--- src/rtl/chunked_add_sub.sv ---
// chunked_add_sub
// Multi-cycle adder/subtractor for the 8086 ALU datapath. Each RUN cycle
// adds one CHUNK-bit slice of the operands with a bit-serial ripple, keeping
// the inter-chunk carry in a register. Supports ADD, ADC, SUB and SBB and
// produces the x86 arithmetic flags.
//
// Ports:
//   clk      rising-edge clock
//   reset    synchronous, active-high reset
//   start    request pulse, accepted in IDLE or DONE
//   sub      0 = add, 1 = subtract (latched on start)
//   use_cin  1 = include cin (ADC/SBB) (latched on start)
//   cin      incoming CF for ADC/SBB (latched on start)
//   a, b     operands (latched on start)
//   busy     high while the operation is running
//   done     one-cycle pulse; result and flags valid from this cycle on
//   result   sum or difference
//   cf, zf, sf, of, af, pf  x86 flags

module chunked_add_sub #(
    parameter int WIDTH = 16,
    parameter int CHUNK = 4
) (
    input  logic             clk,
    input  logic             reset,
    input  logic             start,
    input  logic             sub,
    input  logic             use_cin,
    input  logic             cin,
    input  logic [WIDTH-1:0] a,
    input  logic [WIDTH-1:0] b,
    output logic             busy,
    output logic             done,
    output logic [WIDTH-1:0] result,
    output logic             cf,
    output logic             zf,
    output logic             sf,
    output logic             of,
    output logic             af,
    output logic             pf
);

    localparam int NCHUNK    = WIDTH / CHUNK;
    localparam int IDXW      = (NCHUNK > 1) ? $clog2(NCHUNK) : 1;
    // Bit 3 (the nibble carry for AF) lives in this chunk at this local position.
    localparam int NIB_CHUNK = 3 / CHUNK;
    localparam int NIB_LOCAL = 3 % CHUNK;

    localparam logic [IDXW-1:0] LAST_IDX = IDXW'(NCHUNK - 1);
    localparam logic [IDXW-1:0] NIB_IDX  = IDXW'(NIB_CHUNK);

    typedef enum logic [1:0] {
        IDLE,
        RUN,
        DONE
    } state_t;

    state_t             state_q, state_d;
    // Operand latches are shifted right one chunk per RUN cycle so the
    // active slice is always in the low CHUNK bits.
    logic [WIDTH-1:0]   a_q, a_d;
    logic [WIDTH-1:0]   b_q, b_d;
    logic               sub_q, sub_d;
    logic               carry_q, carry_d;
    logic [IDXW-1:0]    idx_q, idx_d;
    logic               nib_q, nib_d;
    // Partial sum assembles here; it is only copied to result_q on completion.
    logic [WIDTH-1:0]   work_q, work_d;
    logic [WIDTH-1:0]   result_q, result_d;
    logic               cf_q, cf_d;
    logic               zf_q, zf_d;
    logic               sf_q, sf_d;
    logic               of_q, of_d;
    logic               af_q, af_d;
    logic               pf_q, pf_d;

    logic [CHUNK-1:0]   a_chunk;
    logic [CHUNK-1:0]   b_chunk;
    logic [CHUNK-1:0]   sum_chunk;
    logic               ripple;
    logic               c_into_top;
    logic               nib_here;
    logic               nib_now;
    logic               cin_eff;

    // Ripple adder for the current chunk. The carry entering the top bit of
    // the chunk is kept because on the last chunk it is the carry into the MSB
    // needed for OF.
    always_comb begin
        a_chunk    = a_q[CHUNK-1:0];
        b_chunk    = b_q[CHUNK-1:0] ^ {CHUNK{sub_q}};
        sum_chunk  = '0;
        ripple     = carry_q;
        c_into_top = 1'b0;
        nib_here   = 1'b0;
        for (int i = 0; i < CHUNK; i++) begin
            if (i == CHUNK - 1) begin
                c_into_top = ripple;
            end
            sum_chunk[i] = a_chunk[i] ^ b_chunk[i] ^ ripple;
            ripple       = (a_chunk[i] & b_chunk[i]) | (ripple & (a_chunk[i] ^ b_chunk[i]));
            if (i == NIB_LOCAL) begin
                nib_here = ripple;
            end
        end
    end

    // Next-state and datapath control. Subtraction is a + ~b + 1, so the
    // initial carry is inverted and the final carries are inverted back into
    // borrows for CF and AF.
    always_comb begin
        state_d  = state_q;
        a_d      = a_q;
        b_d      = b_q;
        sub_d    = sub_q;
        carry_d  = carry_q;
        idx_d    = idx_q;
        nib_d    = nib_q;
        work_d   = work_q;
        result_d = result_q;
        cf_d     = cf_q;
        zf_d     = zf_q;
        sf_d     = sf_q;
        of_d     = of_q;
        af_d     = af_q;
        pf_d     = pf_q;
        cin_eff  = use_cin & cin;
        nib_now  = nib_q;

        case (state_q)
            IDLE, DONE: begin
                if (start) begin
                    a_d     = a;
                    b_d     = b;
                    sub_d   = sub;
                    carry_d = sub ? ~cin_eff : cin_eff;
                    idx_d   = '0;
                    nib_d   = 1'b0;
                    work_d  = '0;
                    state_d = RUN;
                end else begin
                    state_d = IDLE;
                end
            end
            RUN: begin
                work_d  = (work_q >> CHUNK) | (WIDTH'(sum_chunk) << (WIDTH - CHUNK));
                a_d     = a_q >> CHUNK;
                b_d     = b_q >> CHUNK;
                carry_d = ripple;
                idx_d   = idx_q + 1'b1;
                nib_now = (idx_q == NIB_IDX) ? nib_here : nib_q;
                nib_d   = nib_now;
                if (idx_q == LAST_IDX) begin
                    state_d  = DONE;
                    result_d = work_d;
                    cf_d     = ripple ^ sub_q;
                    af_d     = nib_now ^ sub_q;
                    of_d     = c_into_top ^ ripple;
                    sf_d     = work_d[WIDTH-1];
                    zf_d     = (work_d == '0);
                    pf_d     = ~^work_d[7:0];
                end
            end
            default: begin
                state_d = IDLE;
            end
        endcase
    end

    // State and datapath registers; reset clears everything and aborts a run.
    always_ff @(posedge clk) begin
        if (reset) begin
            state_q  <= IDLE;
            a_q      <= '0;
            b_q      <= '0;
            sub_q    <= 1'b0;
            carry_q  <= 1'b0;
            idx_q    <= '0;
            nib_q    <= 1'b0;
            work_q   <= '0;
            result_q <= '0;
            cf_q     <= 1'b0;
            zf_q     <= 1'b0;
            sf_q     <= 1'b0;
            of_q     <= 1'b0;
            af_q     <= 1'b0;
            pf_q     <= 1'b0;
        end else begin
            state_q  <= state_d;
            a_q      <= a_d;
            b_q      <= b_d;
            sub_q    <= sub_d;
            carry_q  <= carry_d;
            idx_q    <= idx_d;
            nib_q    <= nib_d;
            work_q   <= work_d;
            result_q <= result_d;
            cf_q     <= cf_d;
            zf_q     <= zf_d;
            sf_q     <= sf_d;
            of_q     <= of_d;
            af_q     <= af_d;
            pf_q     <= pf_d;
        end
    end

    assign busy   = (state_q == RUN);
    assign done   = (state_q == DONE);
    assign result = result_q;
    assign cf     = cf_q;
    assign zf     = zf_q;
    assign sf     = sf_q;
    assign of     = of_q;
    assign af     = af_q;
    assign pf     = pf_q;

endmodule

--- config.mk ---
export PLATFORM = ihp-sg13g2
export DESIGN_NAME = chunked_add_sub
export DESIGN_NICKNAME = d
export VERILOG_FILES = /design/src/rtl/chunked_add_sub.sv
export SDC_FILE = /design/constraint.sdc
export NUM_CORES = 1
export LEC_CHECK = 0
export ABC_AREA = 1
export BUFFER_PORTS_ARGS = -buffer_cell sg13g2_buf_4
export CAP_MARGIN = 20
export CORE_ASPECT_RATIO = 0.75
export CORE_MARGIN = 20
export CORE_UTILIZATION = 35
export CTS_CLUSTER_DIAMETER = 30
export DETAILED_ROUTE_END_ITERATION = 12
export GPL_TIMING_DRIVEN = 1
export HOLD_SLACK_MARGIN = 0.06
export PLACE_DENSITY_LB_ADDON = 0.05
export SYNTH_ARGS = -nofsm -noshare
export SYNTH_HDL_FRONTEND = slang
export SYNTH_SLANG_ARGS = --single-unit
--- constraint.sdc ---
create_clock -name clk -period 1.6 [get_ports clk]
set_input_delay 0.16 -clock clk [delete_from_list [all_inputs] [get_ports clk]]
set_output_delay 0.16 -clock clk [all_outputs]
set_load 0.01 [all_outputs]
--- ihp-sg13g2_excerpts/config.mk ---
# From ihp-sg13g2/config.mk (excerpt)
# A value set with ?= is a default, which the design's own settings replace.
export DONT_USE_CELLS += \
sg13g2_lgcp_1 \
sg13g2_sighold \
sg13g2_slgcp_1 \
sg13g2_dfrbp_2
export IO_PLACER_V ?= Metal2
export IO_PLACER_H ?= Metal3
export MIN_ROUTING_LAYER    ?= Metal2
export MAX_ROUTING_LAYER    ?= Metal5
--- ihp-sg13g2_excerpts/tech.lef ---
# From ihp-sg13g2/lef/sg13g2_tech.lef (excerpt)
LAYER Metal2
  TYPE ROUTING ;
  DIRECTION VERTICAL ;
  PITCH 0.48 ;
  WIDTH 0.20 ;
END Metal2
LAYER Metal3
  TYPE ROUTING ;
  DIRECTION HORIZONTAL ;
  PITCH 0.42 ;
  WIDTH 0.20 ;
END Metal3
LAYER Metal4
  TYPE ROUTING ;
  DIRECTION VERTICAL ;
  PITCH 0.48 ;
  WIDTH 0.20 ;
END Metal4
LAYER Metal5
  TYPE ROUTING ;
  DIRECTION HORIZONTAL ;
  PITCH 0.42 ;
  WIDTH 0.20 ;
END Metal5
# From ihp-sg13g2/lef/sg13g2_stdcell.lef (excerpt)
SITE CoreSite
  CLASS CORE ;
  SIZE 0.48 BY 3.78 ;
END CoreSite
--- ihp-sg13g2_excerpts/setRC.tcl ---
# From ihp-sg13g2/setRC.tcl (excerpt)
# kohm/um and pF/um, for estimates until the routed wires are extracted.
set_layer_rc -layer Metal2 -resistance 2.53519E-03 -capacitance 1.69121E-04
set_layer_rc -layer Metal3 -resistance 1.54329E-03 -capacitance 1.82832E-04
set_layer_rc -layer Metal4 -resistance 6.31424E-04 -capacitance 1.66454E-04
set_layer_rc -layer Metal5 -resistance 6.84051E-04 -capacitance 8.57431E-05
set_wire_rc -signal -resistance 2.07259E-03 -capacitance 1.73072E-04
set_wire_rc -clock -resistance 2.48603E-03 -capacitance 1.44812E-04
--- ihp-sg13g2_excerpts/cells.lib ---
/* Parts of the Liberty data used for synthesis and timing (excerpt, values as in the source).
   Cells: for some kinds of gate, the type with the most total area after synthesis (run 1). Some
   cells of the worst setup path after synthesis (run 1) are included. Some of that path's arcs have
   their delay table, with only the index points near the path's slews and loads. Of an arc's
   conditions, only those that set its delay on the path are kept. Everything else is left out. */
/* ihp-sg13g2/lib/sg13g2_stdcell_typ_1p20V_25C.lib */
library (sg13g2_stdcell_typ_1p20V_25C) {
  delay_model : table_lookup;
  capacitive_load_unit (1,pf);
  leakage_power_unit : "1pW";
  time_unit : "1ns";
  voltage_unit : "1V";
  input_threshold_pct_fall : 50;
  input_threshold_pct_rise : 50;
  nom_temperature : 25;
  nom_voltage : 1.2;
  output_threshold_pct_fall : 50;
  output_threshold_pct_rise : 50;
  slew_lower_threshold_pct_fall : 20;
  slew_lower_threshold_pct_rise : 20;
  slew_upper_threshold_pct_fall : 80;
  slew_upper_threshold_pct_rise : 80;
  operating_conditions (sg13g2_stdcell_typ_1p20V_25C) {
    process : 1;
    temperature : 25;
    voltage : 1.2;
  }
  lu_table_template (TIMING_DELAY_7x7ds1) {
    variable_1 : input_net_transition;
    variable_2 : total_output_net_capacitance;
  }
  cell (sg13g2_a21oi_1) {
    area : 9.072;
    pin (Y) {
      direction : "output";
      function : "!((A1*A2)+B1)";
      timing () {
        related_pin : "A1";
        timing_sense : negative_unate;
        timing_type : combinational;
        cell_rise (TIMING_DELAY_7x7ds1) {
          index_1 ("0.0186, 0.0966");
          index_2 ("0.001, 0.0234");
          values ( \
            "0.0469102, 0.178703", \
            "0.0726478, 0.211162" \
          );
        }
      }
    }
    pin (A1) {
      direction : "input";
      capacitance : 0.00301392;
      rise_capacitance : 0.00298592;
      fall_capacitance : 0.00304192;
    }
    pin (A2) {
      direction : "input";
      capacitance : 0.00304949;
      rise_capacitance : 0.00309582;
      fall_capacitance : 0.00300316;
    }
    pin (B1) {
      direction : "input";
      capacitance : 0.00287829;
      rise_capacitance : 0.0029488;
      fall_capacitance : 0.00280779;
    }
  }
  cell (sg13g2_a22oi_1) {
    area : 10.8486;
    cell_leakage_power : 138.865;
    pin (Y) {
      direction : "output";
      function : "!((A1*A2)+(B1*B2))";
    }
    pin (A1) {
      direction : "input";
      capacitance : 0.00310361;
      rise_capacitance : 0.00308057;
      fall_capacitance : 0.00312665;
    }
    pin (A2) {
      direction : "input";
      capacitance : 0.00309569;
      rise_capacitance : 0.00314706;
      fall_capacitance : 0.00304433;
    }
    pin (B1) {
      direction : "input";
      capacitance : 0.00303787;
      rise_capacitance : 0.00317505;
      fall_capacitance : 0.0029007;
    }
    pin (B2) {
      direction : "input";
      capacitance : 0.00301539;
      rise_capacitance : 0.00307879;
      fall_capacitance : 0.002952;
    }
  }
  cell (sg13g2_buf_8) {
    area : 23.5872;
    pin (X) {
      direction : "output";
      function : "A";
      timing () {
        related_pin : "A";
        timing_sense : positive_unate;
        timing_type : combinational;
        cell_fall (TIMING_DELAY_7x7ds1) {
          index_1 ("0.0186, 0.0966");
          index_2 ("0.001, 0.1872");
          values ( \
            "0.0630408, 0.128584", \
            "0.100198, 0.166951" \
          );
        }
      }
    }
    pin (A) {
      direction : "input";
      capacitance : 0.00856578;
      rise_capacitance : 0.00870885;
      fall_capacitance : 0.00842272;
    }
  }
  cell (sg13g2_dfrbpq_1) {
    area : 48.9888;
    cell_leakage_power : 510.516;
    pin (Q) {
      direction : "output";
      function : "IQ";
    }
    pin (CLK) {
      direction : "input";
      capacitance : 0.00276968;
      rise_capacitance : 0.00296935;
      fall_capacitance : 0.00253673;
    }
    pin (D) {
      direction : "input";
      capacitance : 0.00141962;
      rise_capacitance : 0.00140953;
      fall_capacitance : 0.00142972;
    }
    pin (RESET_B) {
      direction : "input";
      capacitance : 0.00508666;
      rise_capacitance : 0.00509659;
      fall_capacitance : 0.00507838;
    }
    ff (IQ,IQN) {
      clear : "RESET_B'";
      clocked_on : "CLK";
      next_state : "D";
    }
  }
  cell (sg13g2_nand3_1) {
    area : 9.072;
    pin (Y) {
      direction : "output";
      function : "!(A*B*C)";
      timing () {
        related_pin : "A";
        timing_sense : negative_unate;
        timing_type : combinational;
        cell_fall (TIMING_DELAY_7x7ds1) {
          index_1 ("0.0186, 0.0966");
          index_2 ("0.001, 0.0234, 0.039");
          values ( \
            "0.0439296, 0.180243, 0.273306", \
            "0.0694206, 0.217081, 0.310674" \
          );
        }
      }
    }
    pin (A) {
      direction : "input";
      capacitance : 0.00287977;
      rise_capacitance : 0.00291574;
      fall_capacitance : 0.0028438;
    }
    pin (B) {
      direction : "input";
      capacitance : 0.00300949;
      rise_capacitance : 0.00311491;
      fall_capacitance : 0.00290407;
    }
    pin (C) {
      direction : "input";
      capacitance : 0.00297917;
      rise_capacitance : 0.00310025;
      fall_capacitance : 0.00285809;
    }
  }
  cell (sg13g2_nor3_1) {
    area : 9.072;
    cell_leakage_power : 95.0841;
    pin (Y) {
      direction : "output";
      function : "!(A+B+C)";
    }
    pin (A) {
      direction : "input";
      capacitance : 0.00301098;
      rise_capacitance : 0.00297013;
      fall_capacitance : 0.00305182;
    }
    pin (B) {
      direction : "input";
      capacitance : 0.00302226;
      rise_capacitance : 0.00301265;
      fall_capacitance : 0.00303188;
    }
    pin (C) {
      direction : "input";
      capacitance : 0.00289876;
      rise_capacitance : 0.00297618;
      fall_capacitance : 0.00282134;
    }
  }
  cell (sg13g2_o21ai_1) {
    area : 9.072;
    cell_leakage_power : 126.64;
    pin (Y) {
      direction : "output";
      function : "!((A1+A2)*B1)";
    }
    pin (A1) {
      direction : "input";
      capacitance : 0.00337155;
      rise_capacitance : 0.00346418;
      fall_capacitance : 0.00327892;
    }
    pin (A2) {
      direction : "input";
      capacitance : 0.0033406;
      rise_capacitance : 0.00352754;
      fall_capacitance : 0.00315366;
    }
    pin (B1) {
      direction : "input";
      capacitance : 0.00320963;
      rise_capacitance : 0.00329962;
      fall_capacitance : 0.00311964;
    }
  }
  cell (sg13g2_xnor2_1) {
    area : 14.5152;
    cell_leakage_power : 194.767;
    pin (Y) {
      direction : "output";
      function : "!(A^B)";
      timing () {
        related_pin : "B";
        timing_sense : positive_unate;
        timing_type : combinational;
        when : "A";
        cell_fall (TIMING_DELAY_7x7ds1) {
          index_1 ("0.0186, 0.0966, 0.174");
          index_2 ("0.001, 0.0234, 0.039");
          values ( \
            "0.0719399, 0.16319, 0.226812", \
            "0.103958, 0.197621, 0.261463", \
            "0.124748, 0.219568, 0.283388" \
          );
        }
      }
    }
    pin (A) {
      direction : "input";
      capacitance : 0.00562179;
      rise_capacitance : 0.00565498;
      fall_capacitance : 0.0055886;
    }
    pin (B) {
      direction : "input";
      capacitance : 0.00508831;
      rise_capacitance : 0.00510961;
      fall_capacitance : 0.00506701;
    }
  }
}
The excerpt's cells in the synthesized netlist (run 1)

Instances and area:

| cell                          | count | area (sq um) |
|---|---|---|
| dfrbpq_1                      | 72    | 3527.2 |
| o21ai_1                       | 43    | 390.1 |
| nor3_1                        | 41    | 372.0 |
| a22oi_1                       | 20    | 217.0 |
| xnor2_1                       | 14    | 203.2 |
| a21oi_1                       | 18    | 163.3 |
| nand3_1                       | 15    | 136.1 |
| buf_8                         | 1     | 23.6 |
| types not in the excerpt (16) | 158   | 1212.0 |
| total                         | 382   | 6244.4 |

Worst setup path after synthesis (run 1), arc by arc

Ideal clock, no wire load.

Kind: reg2reg
Clock arrival at the launching flip-flop: 0.0000 ns

Arcs:

| cell     | timing arc | edges        | input transition (ns) | fanout | load (pF) | cell delay (ns) | output arrival (ns) |
|---|---|---|---|---|---|---|---|
| dfrbpq_1 | CLK to Q   | rise to fall | 0.0000                | 1      | 0.0084    | 0.1635          | 0.1635 |
| buf_8    | A to X     | fall to fall | 0.0358                | 7      | 0.0338    | 0.0828          | 0.2463 |
| xnor2_1  | A to Y     | fall to fall | 0.0287                | 2      | 0.0079    | 0.1057          | 0.3520 |
| xnor2_1  | B to Y     | fall to fall | 0.0670                | 2      | 0.0090    | 0.1248          | 0.4767 |
| o21ai_1  | A1 to Y    | fall to rise | 0.0743                | 2      | 0.0081    | 0.1381          | 0.6148 |
| nand2_1  | A to Y     | rise to fall | 0.1190                | 1      | 0.0055    | 0.0806          | 0.6954 |
| nand2_2  | A to Y     | fall to rise | 0.0607                | 3      | 0.0159    | 0.0562          | 0.7516 |
| nand2_2  | A to Y     | rise to fall | 0.0493                | 2      | 0.0057    | 0.0471          | 0.7988 |
| nand3_1  | A to Y     | fall to rise | 0.0352                | 3      | 0.0088    | 0.0542          | 0.8529 |
| nand2_1  | A to Y     | rise to fall | 0.0632                | 1      | 0.0028    | 0.0518          | 0.9047 |
| nand2_1  | A to Y     | fall to rise | 0.0373                | 1      | 0.0029    | 0.0337          | 0.9384 |
| nand3_1  | A to Y     | rise to fall | 0.0269                | 1      | 0.0030    | 0.0592          | 0.9976 |
| a21oi_1  | A1 to Y    | fall to rise | 0.0526                | 1      | 0.0014    | 0.0606          | 1.0582 |

Data arrival time: 1.0582 ns
Data required time: 1.4740 ns
Setup slack: 0.4158 ns

==> results.cfg, run 1 <==
[run_status]
status = complete, but fails checks
failed_checks = max-fanout violations

[sta]
slew_viol_final = 0
max_freq_ghz = 0.724
worst_slew_pin_slew_ns = 0.286
whs_ns = 0.0865
skew_ns = 0.00377
rsz0062_at_grt = false
slew_headroom = 0.886
finalWorstSetupSlack_ns = 0.218
drv_fanout = 1
fin_setup_tns_ns = 0
finalCritPeriodShare = 0.864
finalSetupViolations = 0
hold_viol_final = 0
min_period_ns = 1.38

[floorplanning]
die_y_um = 156
start_util = 0.370
taps = 0
design.die.area_mm2 = 0.0302
io_pins = 62
fp.coreArea_mm2 = 0.0169
rows = 29
die_w_um = 194

[place]
gp_congestion = 0.493
dp_hpwl_mm = 10.1
portBuffers = 61
pre_cts_slack_ns = 0.184

[synthesis]
synth_top_area_frac = 0.565
synth.area.top_cells = dfrbpq_1 56%, o21ai_1 6.2%, nor3_1 6.0%
ys.warnings.count = 1
netlist_instances = 382
synth_cell_types = 24
seq_area_frac_synth = 0.565
synthFlopType = dfrbpq_1
syn_area_mm2 = 0.00625
avgSynthCellArea_um2 = 16.3
yosys_register_bits = 72
post-synth-top-area-cell = dfrbpq_1

[route]
viasPerCell = 5.14
routedLengthmetal2_mm = 6.48
route.detailed.drc = 0
vias = 2858
drt-total-wl_mm = 13.0
wl_per_cell_um = 23.3
drt_first_pass_iters = 4
detail-route-antenna-nets = 0
dr_wl_metal4_um = 63
wl_metal3_mm = 6.43
drt_iter0_drc = 73
top_layer = Metal4

[final_layout]
drive_gt1_frac = 0.153
nNetsFinal = 588
antennaDiodeCount = 0
nFillCells = 991
syn2layout_area_growth_pct = 38.2

[critical_path]
cpMaxStageDelayCell = buf_1
critPathTopFamily = buffers and inverters
r2r_start = state_q[0]
critPathLaunchType = register
path_cells = inv_1, nor2_1, buf_1, buf_1, buf_1, buf_1, nor3_1, nor3_1
crit_type = register to register
cp_max_fo = 8
regToRegSetupSlack_ns = 0.22
slowest_delay_ns = 0.22
crit_buf_inv = 5
r2r_end = a_q[10]
arrival_ns = 1.54
r2r_cells = 8
critPathRequiredTime_ns = 1.76
path_common_cell = buf_1
worst_setup_path_end_kind = register

[clocking]
clk_path_buf_depth = 2
numCtsBuffers = 17
clock_latency_ns = 0.30
clock-root-buffer = buf_8
cts_max_level = 4
clkSlewWorstSetupHoldPaths_ns = 0.03
cts_tree = built
clock_sinks = 72

[job]
drv_cap = 0

[pwr]
cellPowerDensity_mw_per_mm2 = 623
leakage_nw = 568
irDropWorstVdd_uv = 13500
power_mw = 5.37

[grt]
grt_overflow = 0
grt_usage = 0.0624
grt_pass1_wl_mm = 20.9
antenna_found_initial = 0
grt_pass1_vias = 3218
grt_start_max_net_pins = 17

[min_path]
min_path_cells = 3
min_from = a[0]
hold_class = input pin to register
hold_path_end = a_q[0]
[metrics by stage]
| step | utilization | instance area [µm²] | std cells |
|---|---|---|---|
| 6_report | 0.511 | 8630 | 556 |
| 4_1_cts | 0.510 | 8610 | 555 |
| 5_1_grt | 0.511 | 8630 | 556 |
| 3_3_place_gp | 0.455 | 7690 | 522 |
| 2_1_floorplan | - | 6760 | 453 |
| 3_5_place_dp | 0.455 | 7690 | 522 |
[cells by family (layout without fill, tap and decap cells)]
family                 count (synthesis)  after routing  share of synthesized area
flip-flops                            72             72                      0.565
AND/OR/NAND/NOR                      141            141                      0.184
AO/OA/AOI/OAI                         88             88                      0.139
multiplexers                           1              1                    0.00291
buffers and inverters                 60            163                     0.0636
other                                  1             72                    0.00116
XOR/XNOR                              19             19                     0.0442
[power by group]
group	switching [mW]	total, mW	internal (mW)
Sequential	0.0579	2.67	2.62
Clock	0.634	2.14	1.51
Combinational	0.319	0.555	0.236
Total	1.01	5.37	4.36
[worst max path at each step]
stage / from / end / slack, ns / depth (start not counted)
2_1_floorplan: sub_q / af / 0.42 / 12
3_3_place_gp: sub_q / af / 0.17 / 11
3_5_place_dp: sub_q / af / 0.18 / 11
4_1_cts: sub_q / af / 0.15 / 11
5_1_grt: state_q[0] / a_q[10] / 0.06 / 8
6_report: state_q[0] / a_q[10] / 0.22 / 8
[layout make-up]
type | count | area, µm² | area share
inverters | 32 | 174 | 0.0202
clock inverters | 8 | 43.5 | 0.00505
multi-input cells | 249 | 2310 | 0.268
flip-flops and latches | 72 | 3530 | 0.409
tie cells | 72 | 523 | 0.0605
repair buffers | 106 | 1300 | 0.151
clock buffers | 17 | 749 | 0.0868
[sequential cells by signal, summed over array words and instances, names as in the netlist]
signal and cells:
state_q 2, cf 1, zf 1, nib_q 1, sub_q 1, b_q 16, pf 1, a_q 16
af 1, of 1, idx_q 2, carry_q 1, result 16, work_q 12
[per-layer routing]
metal | global-route usage | vias to the layer above
Metal1 | - | 1622
Metal2 | 0.140 | 1222
Metal3 | 0.112 | 14
Metal4 | 0 | 0
Metal5 | 0 | -
[cells in the final DEF, fill, tap and decap left out, types with 3 or more instances in the layout]
cell type	n
tiehi	72
dfrbpq_1	71
buf_4	61
nor2_1	50
o21ai_1	43
nor3_1	41
inv_1	40
buf_1	33
nand2_1	26
a22oi_1	20
a21oi_1	18
buf_16	16
nand3_1	15
xnor2_1	14
dlygate4sd3_1	9
a221oi_1	5
xor2_1	5
buf_2	3
[repair_timing]
action / CTS / global route
endpoints found under the setup margin: 0 / 1
hold buffers: 8 / 1
resized for setup: 0 / 1
hold endpoints to repair: 12 / 1
setup buffers: 0 / 0
[cells in the mapped netlist, types with 2 or more instances]
cell	number
nor4_1	2
o21ai_1	43
xnor2_1	14
a22oi_1	20
inv_1	32
nand3_1	15
nor2_1	50
a221oi_1	5
buf_1	25
dfrbpq_1	72
nand2_1	26
nor2b_1	2
xor2_1	5
nand2b_1	2
nand2_2	2
buf_2	2
a21oi_1	18
nor3_1	41
[worst reg2reg max path, stage delays in order (launching register included)]
cell and delay, ns:
dfrbpq_1 0.18, inv_1 0.04, nor2_1 0.07, buf_1 0.15
buf_1 0.20, buf_1 0.21, buf_1 0.22, nor3_1 0.08
nor3_1 0.11
(Power assumes the default switching activity.)
==> run 2: changes to the inputs <==
- CTS_CLUSTER_SIZE: not set -> 4
- clock period: 1.6 -> 1.2 ns (I/O delays scaled with it)
==> results.cfg, run 2 (synthesis results as in run 1) <==
[grt]
grt_overflow = 0
grt_usage = 0.0624
grt_start_max_net_pins = 17
grt_pass1_vias = 3336
antenna_found_initial = 0
grt_pass1_wl_mm = 21.2

[route]
detail-route-antenna-nets = 0
drt_iter0_drc = 104
drt-total-wl_mm = 13.2
wl_per_cell_um = 22.2
drt_first_pass_iters = 4
viasPerCell = 5.05
route.detailed.drc = 0
vias = 2996

[final_layout]
nFillCells = 975
nNetsFinal = 625
fin_util = 0.539
seq_area_mm2 = 0.00353
design_area_mm2 = 0.00910
syn2layout_area_growth_pct = 45.7
layout_common_cells = 72 x tiehi, 69 x dfrbpq_1, 64 x buf_4
antennaDiodeCount = 0
final_cell_count_no_fill = 593
multi_input_area_mm2 = 0.00236
drive_gt1_frac = 0.191
mostFrequentLayoutCell = tiehi

[place]
dp_cells = 547
gp_congestion = 0.493
dp_hpwl_mm = 10.3
portBuffers = 61
pre_cts_slack_ns = -0.0485
placed_area_mm2 = 0.00793

[floorplanning]
taps = 0
io_pins = 62
start_util = 0.370
design.die.area_mm2 = 0.0302
die_y_um = 156
die_w_um = 194
rows = 29
fp.coreArea_mm2 = 0.0169

[sta]
finalCritPeriodShare = 0.995
finalSetupViolations = 0
min_period_ns = 1.19
worst_slew_pin_slew_ns = 0.201
drv_fanout = 1
rsz0062_at_grt = true
slew_headroom = 0.920
hold_viol_final = 4
slew_viol_final = 0
whs_ns = -0.0260
skew_ns = 0.00610
max_freq_ghz = 0.837
finalWorstSetupSlack_ns = 0.00577

[critical_path]
cp_max_fo = 4
critPathRequiredTime_ns = 1.37
worst_setup_path_end_kind = register
critPathLaunchType = register
arrival_ns = 1.37
crit_type = register to register

[clocking]
cts_max_level = 4
clkSlewWorstSetupHoldPaths_ns = 0.03
clock_sinks = 72
numCtsBuffers = 17
clock-root-buffer = buf_8
clock_latency_ns = 0.30
cts_tree = built
cts_hold_buf = 16
clk_path_buf_depth = 2

[run_status]
failed_checks = negative hold slack, max-fanout violations
status = complete, but fails checks

[min_path]
hold_class = input pin to register

[pwr]
cellPowerDensity_mw_per_mm2 = 798
irDropWorstVdd_uv = 34500
leakage_nw = 545

[job]
drv_cap = 0
==> run 2: cell types whose count changed in the layout (fill, tap and decap cells not counted), sizes merged <==
cell | previous run | this run
buf | 114 | 144
dlygate4sd3 | 9 | 16
==> run 2: cell type report <==
class | instances | share of cell area
tie cells | 72 | 0.0574
multi-input cells | 249 | 0.259
flip-flops and latches | 72 | 0.388
repair buffers | 143 | 0.189
clock inverters | 8 | 0.00479
clock buffers | 17 | 0.0824
inverters | 32 | 0.0195
==> run 2: repair_timing <==
| item | CTS | global route |
|---|---|---|
| setup buffers | 2 | 3 |
| setup endpoints to repair | 7 | 37 |
| gates cloned | 0 | 0 |
| gates resized for setup | 7 | 18 |
| endpoints found under the hold margin | 20 | 4 |
| pin swaps | 8 | 9 |
==> run 2: path summary, 6_finish.rpt <==
path | slack [ns] | endpoint | startpoint | depth (start not counted)
min reg2reg | 0.29 | result[0] | result[0] | 2
min | -0.03 | work_q[14] | reset | 2
max reg2reg | 0.006 | af | sub_q | 11
max | 0.006 | af | sub_q | 11
==> run 2: per-stage QoR <==
step,power (mW),setup TNS (ns)
floorplan,4.02,0
global placement,4.36,0
detailed placement,4.37,-0.135
CTS,7.29,-0.0193
global route,7.53,-0.644
finish,7.26,0
==> run 2: power by group <==
part | switching (mW) | internal (mW)
logic | 0.457 | 0.397
clock network | 0.827 | 2.01
registers | 0.0760 | 3.49
total | 1.36 | 5.90
==> run 2: worst max-delay path: stages (launching register included) <==
cell	delay, ns
dfrbpq_2	0.20
xnor2_1	0.15
nand2_2	0.09
a21oi_2	0.08
o21ai_1	0.08
nand2_1	0.05
nand2_2	0.07
nand2_2	0.04
nand3_1	0.10
nand3_1	0.06
nand3_1	0.07
a21oi_1	0.07
==> run 2: metal layers <==
metal,wire length (µm),track usage,share of wire,vias to the layer above
Metal5,0,0,0,-
Metal4,92,0,0.0070,0
Metal3,6440,0.111,0.49,19
Metal2,6640,0.141,0.50,1280
Metal1,-,-,-,1697
==> run 3: changes to the inputs <==
- PLACE_DENSITY: not set -> 0.68
- PLACE_DENSITY_LB_ADDON: 0.05 -> not set
- RECOVER_POWER: not set -> 50
==> results.cfg, run 3 (synthesis results as in run 1) <==
[sta]
slew_headroom = 0.909
hold_viol_final = 0
max_freq_ghz = 0.771
rsz0062_at_grt = true
worst_slew_pin_slew_ns = 0.228
finalSetupViolations = 9
slew_viol_final = 0
finalCritPeriodShare = 1.08
finalWorstSetupSlack_ns = -0.0977
skew_ns = 0.0147
min_period_ns = 1.30
drv_fanout = 1

[route]
vias = 3105
viasPerCell = 5.26
detail-route-antenna-nets = 0
drt_iter0_drc = 166
drt-total-wl_mm = 13.4
drt_first_pass_iters = 4
wl_per_cell_um = 22.7
route.detailed.drc = 0

[floorplanning]
die_y_um = 156
design.die.area_mm2 = 0.0302
taps = 0
rows = 29
die_w_um = 194
io_pins = 62
fp.coreArea_mm2 = 0.0169
start_util = 0.370

[final_layout]
multi_input_area_mm2 = 0.00235
mostFrequentLayoutCell = tiehi
final_cell_count_no_fill = 590
antennaDiodeCount = 0
nNetsFinal = 622
drive_gt1_frac = 0.132
nFillCells = 945
layout_common_cells = 72 x tiehi, 71 x dfrbpq_1, 66 x buf_1
seq_area_mm2 = 0.00353
syn2layout_area_growth_pct = 42.7

[critical_path]
cp_max_fo = 4
arrival_ns = 1.46
regToRegSetupSlack_ns = -0.1
critPathLaunchType = register
worst_setup_path_end_kind = register
crit_type = register to register
critPathRequiredTime_ns = 1.37

[clocking]
clock_sinks = 72
cts_max_level = 4
clk_path_buf_depth = 2
clock_latency_ns = 0.30
numCtsBuffers = 17
clkSlewWorstSetupHoldPaths_ns = 0.03
cts_tree = built
clock-root-buffer = buf_8

[pwr]
power_mw = 7.23
irDropWorstVdd_uv = 31400
cellPowerDensity_mw_per_mm2 = 811
leakage_nw = 556

[place]
dp_hpwl_mm = 10.3
gp_congestion = 0.481
dp_cells = 543
portBuffers = 61

[grt]
grt_pass1_wl_mm = 21.0
grt_start_max_net_pins = 17
grt_pass1_vias = 3299
grt_usage = 0.0620
antenna_found_initial = 0
grt_overflow = 0

[job]
drv_cap = 0

[run_status]
failed_checks = max-fanout violations, negative setup slack
status = complete, but fails checks

[min_path]
hold_class = input pin to register
-- run 3: cell count changes in the layout (fill, tap and decap cells not counted), sizes merged --
cell	before	now
dlygate4sd2	0	12
dlygate4sd3	16	13
buf	144	132
-- run 3: where the power goes --
group          switching [mW]  internal, mW
Combinational           0.466         0.363
Sequential             0.0722          3.49
Clock                   0.828          2.01
-- run 3: critical path: stages (launching register included) --
cell and delay [ns]:
dfrbpq_2 0.20, xnor2_1 0.15, nor2_2 0.11, a21oi_2 0.05, o21ai_1 0.12, buf_1 0.11
xor2_1 0.18, buf_2 0.13, a22oi_1 0.06, nor2_1 0.09
-- run 3: final timing paths --
kind	startpoint	end	cells past startpoint
worst max-delay path	sub_q	work_q[14]	9
worst max register to register	sub_q	work_q[14]	9
worst min-delay path	b[10]	b_q[10]	3
worst min register to register	result[0]	result[0]	2
-- run 3: timing repair --
action | 4_1_cts | 5_1_grt
pin swaps | 4 | 9
hold buffers | 12 | 1
gates resized for setup | 3 | 12
gates cloned | 0 | 0
endpoints found under the hold margin | 12 | 1
setup buffers | 2 | 8
setup endpoints to repair | 7 | 34
-- run 3: layout make-up --
class | count | area share
clock buffer | 17 | 0.0841
timing repair buffer | 140 | 0.173
inverter | 32 | 0.0197
multi-input combinational | 249 | 0.263
sequential | 72 | 0.396
clock inverter | 8 | 0.00489
tie | 72 | 0.0586
-- run 3: per-stage QoR --
step	hold slack (ns)	TNS, ns	util	setup WS, ns	cell area, µm²
after floorplan	0.248	0	-	0.0158	6760
after global placement	0.283	0	0.467	0.0161	7890
after detailed placement	0.281	-0.207	0.467	-0.0690	7890
after CTS	0.0640	-0.109	0.527	-0.0426	8910
after global routing	0.0702	-2.94	0.528	-0.161	8910
final	0.0754	-0.504	0.528	-0.0977	8910
-- run 3: routing by layer --
metal   global-route usage  routed length, µm
Metal5                   0                  0
Metal4                   0                312
Metal3               0.103               5930
Metal2               0.150               7140
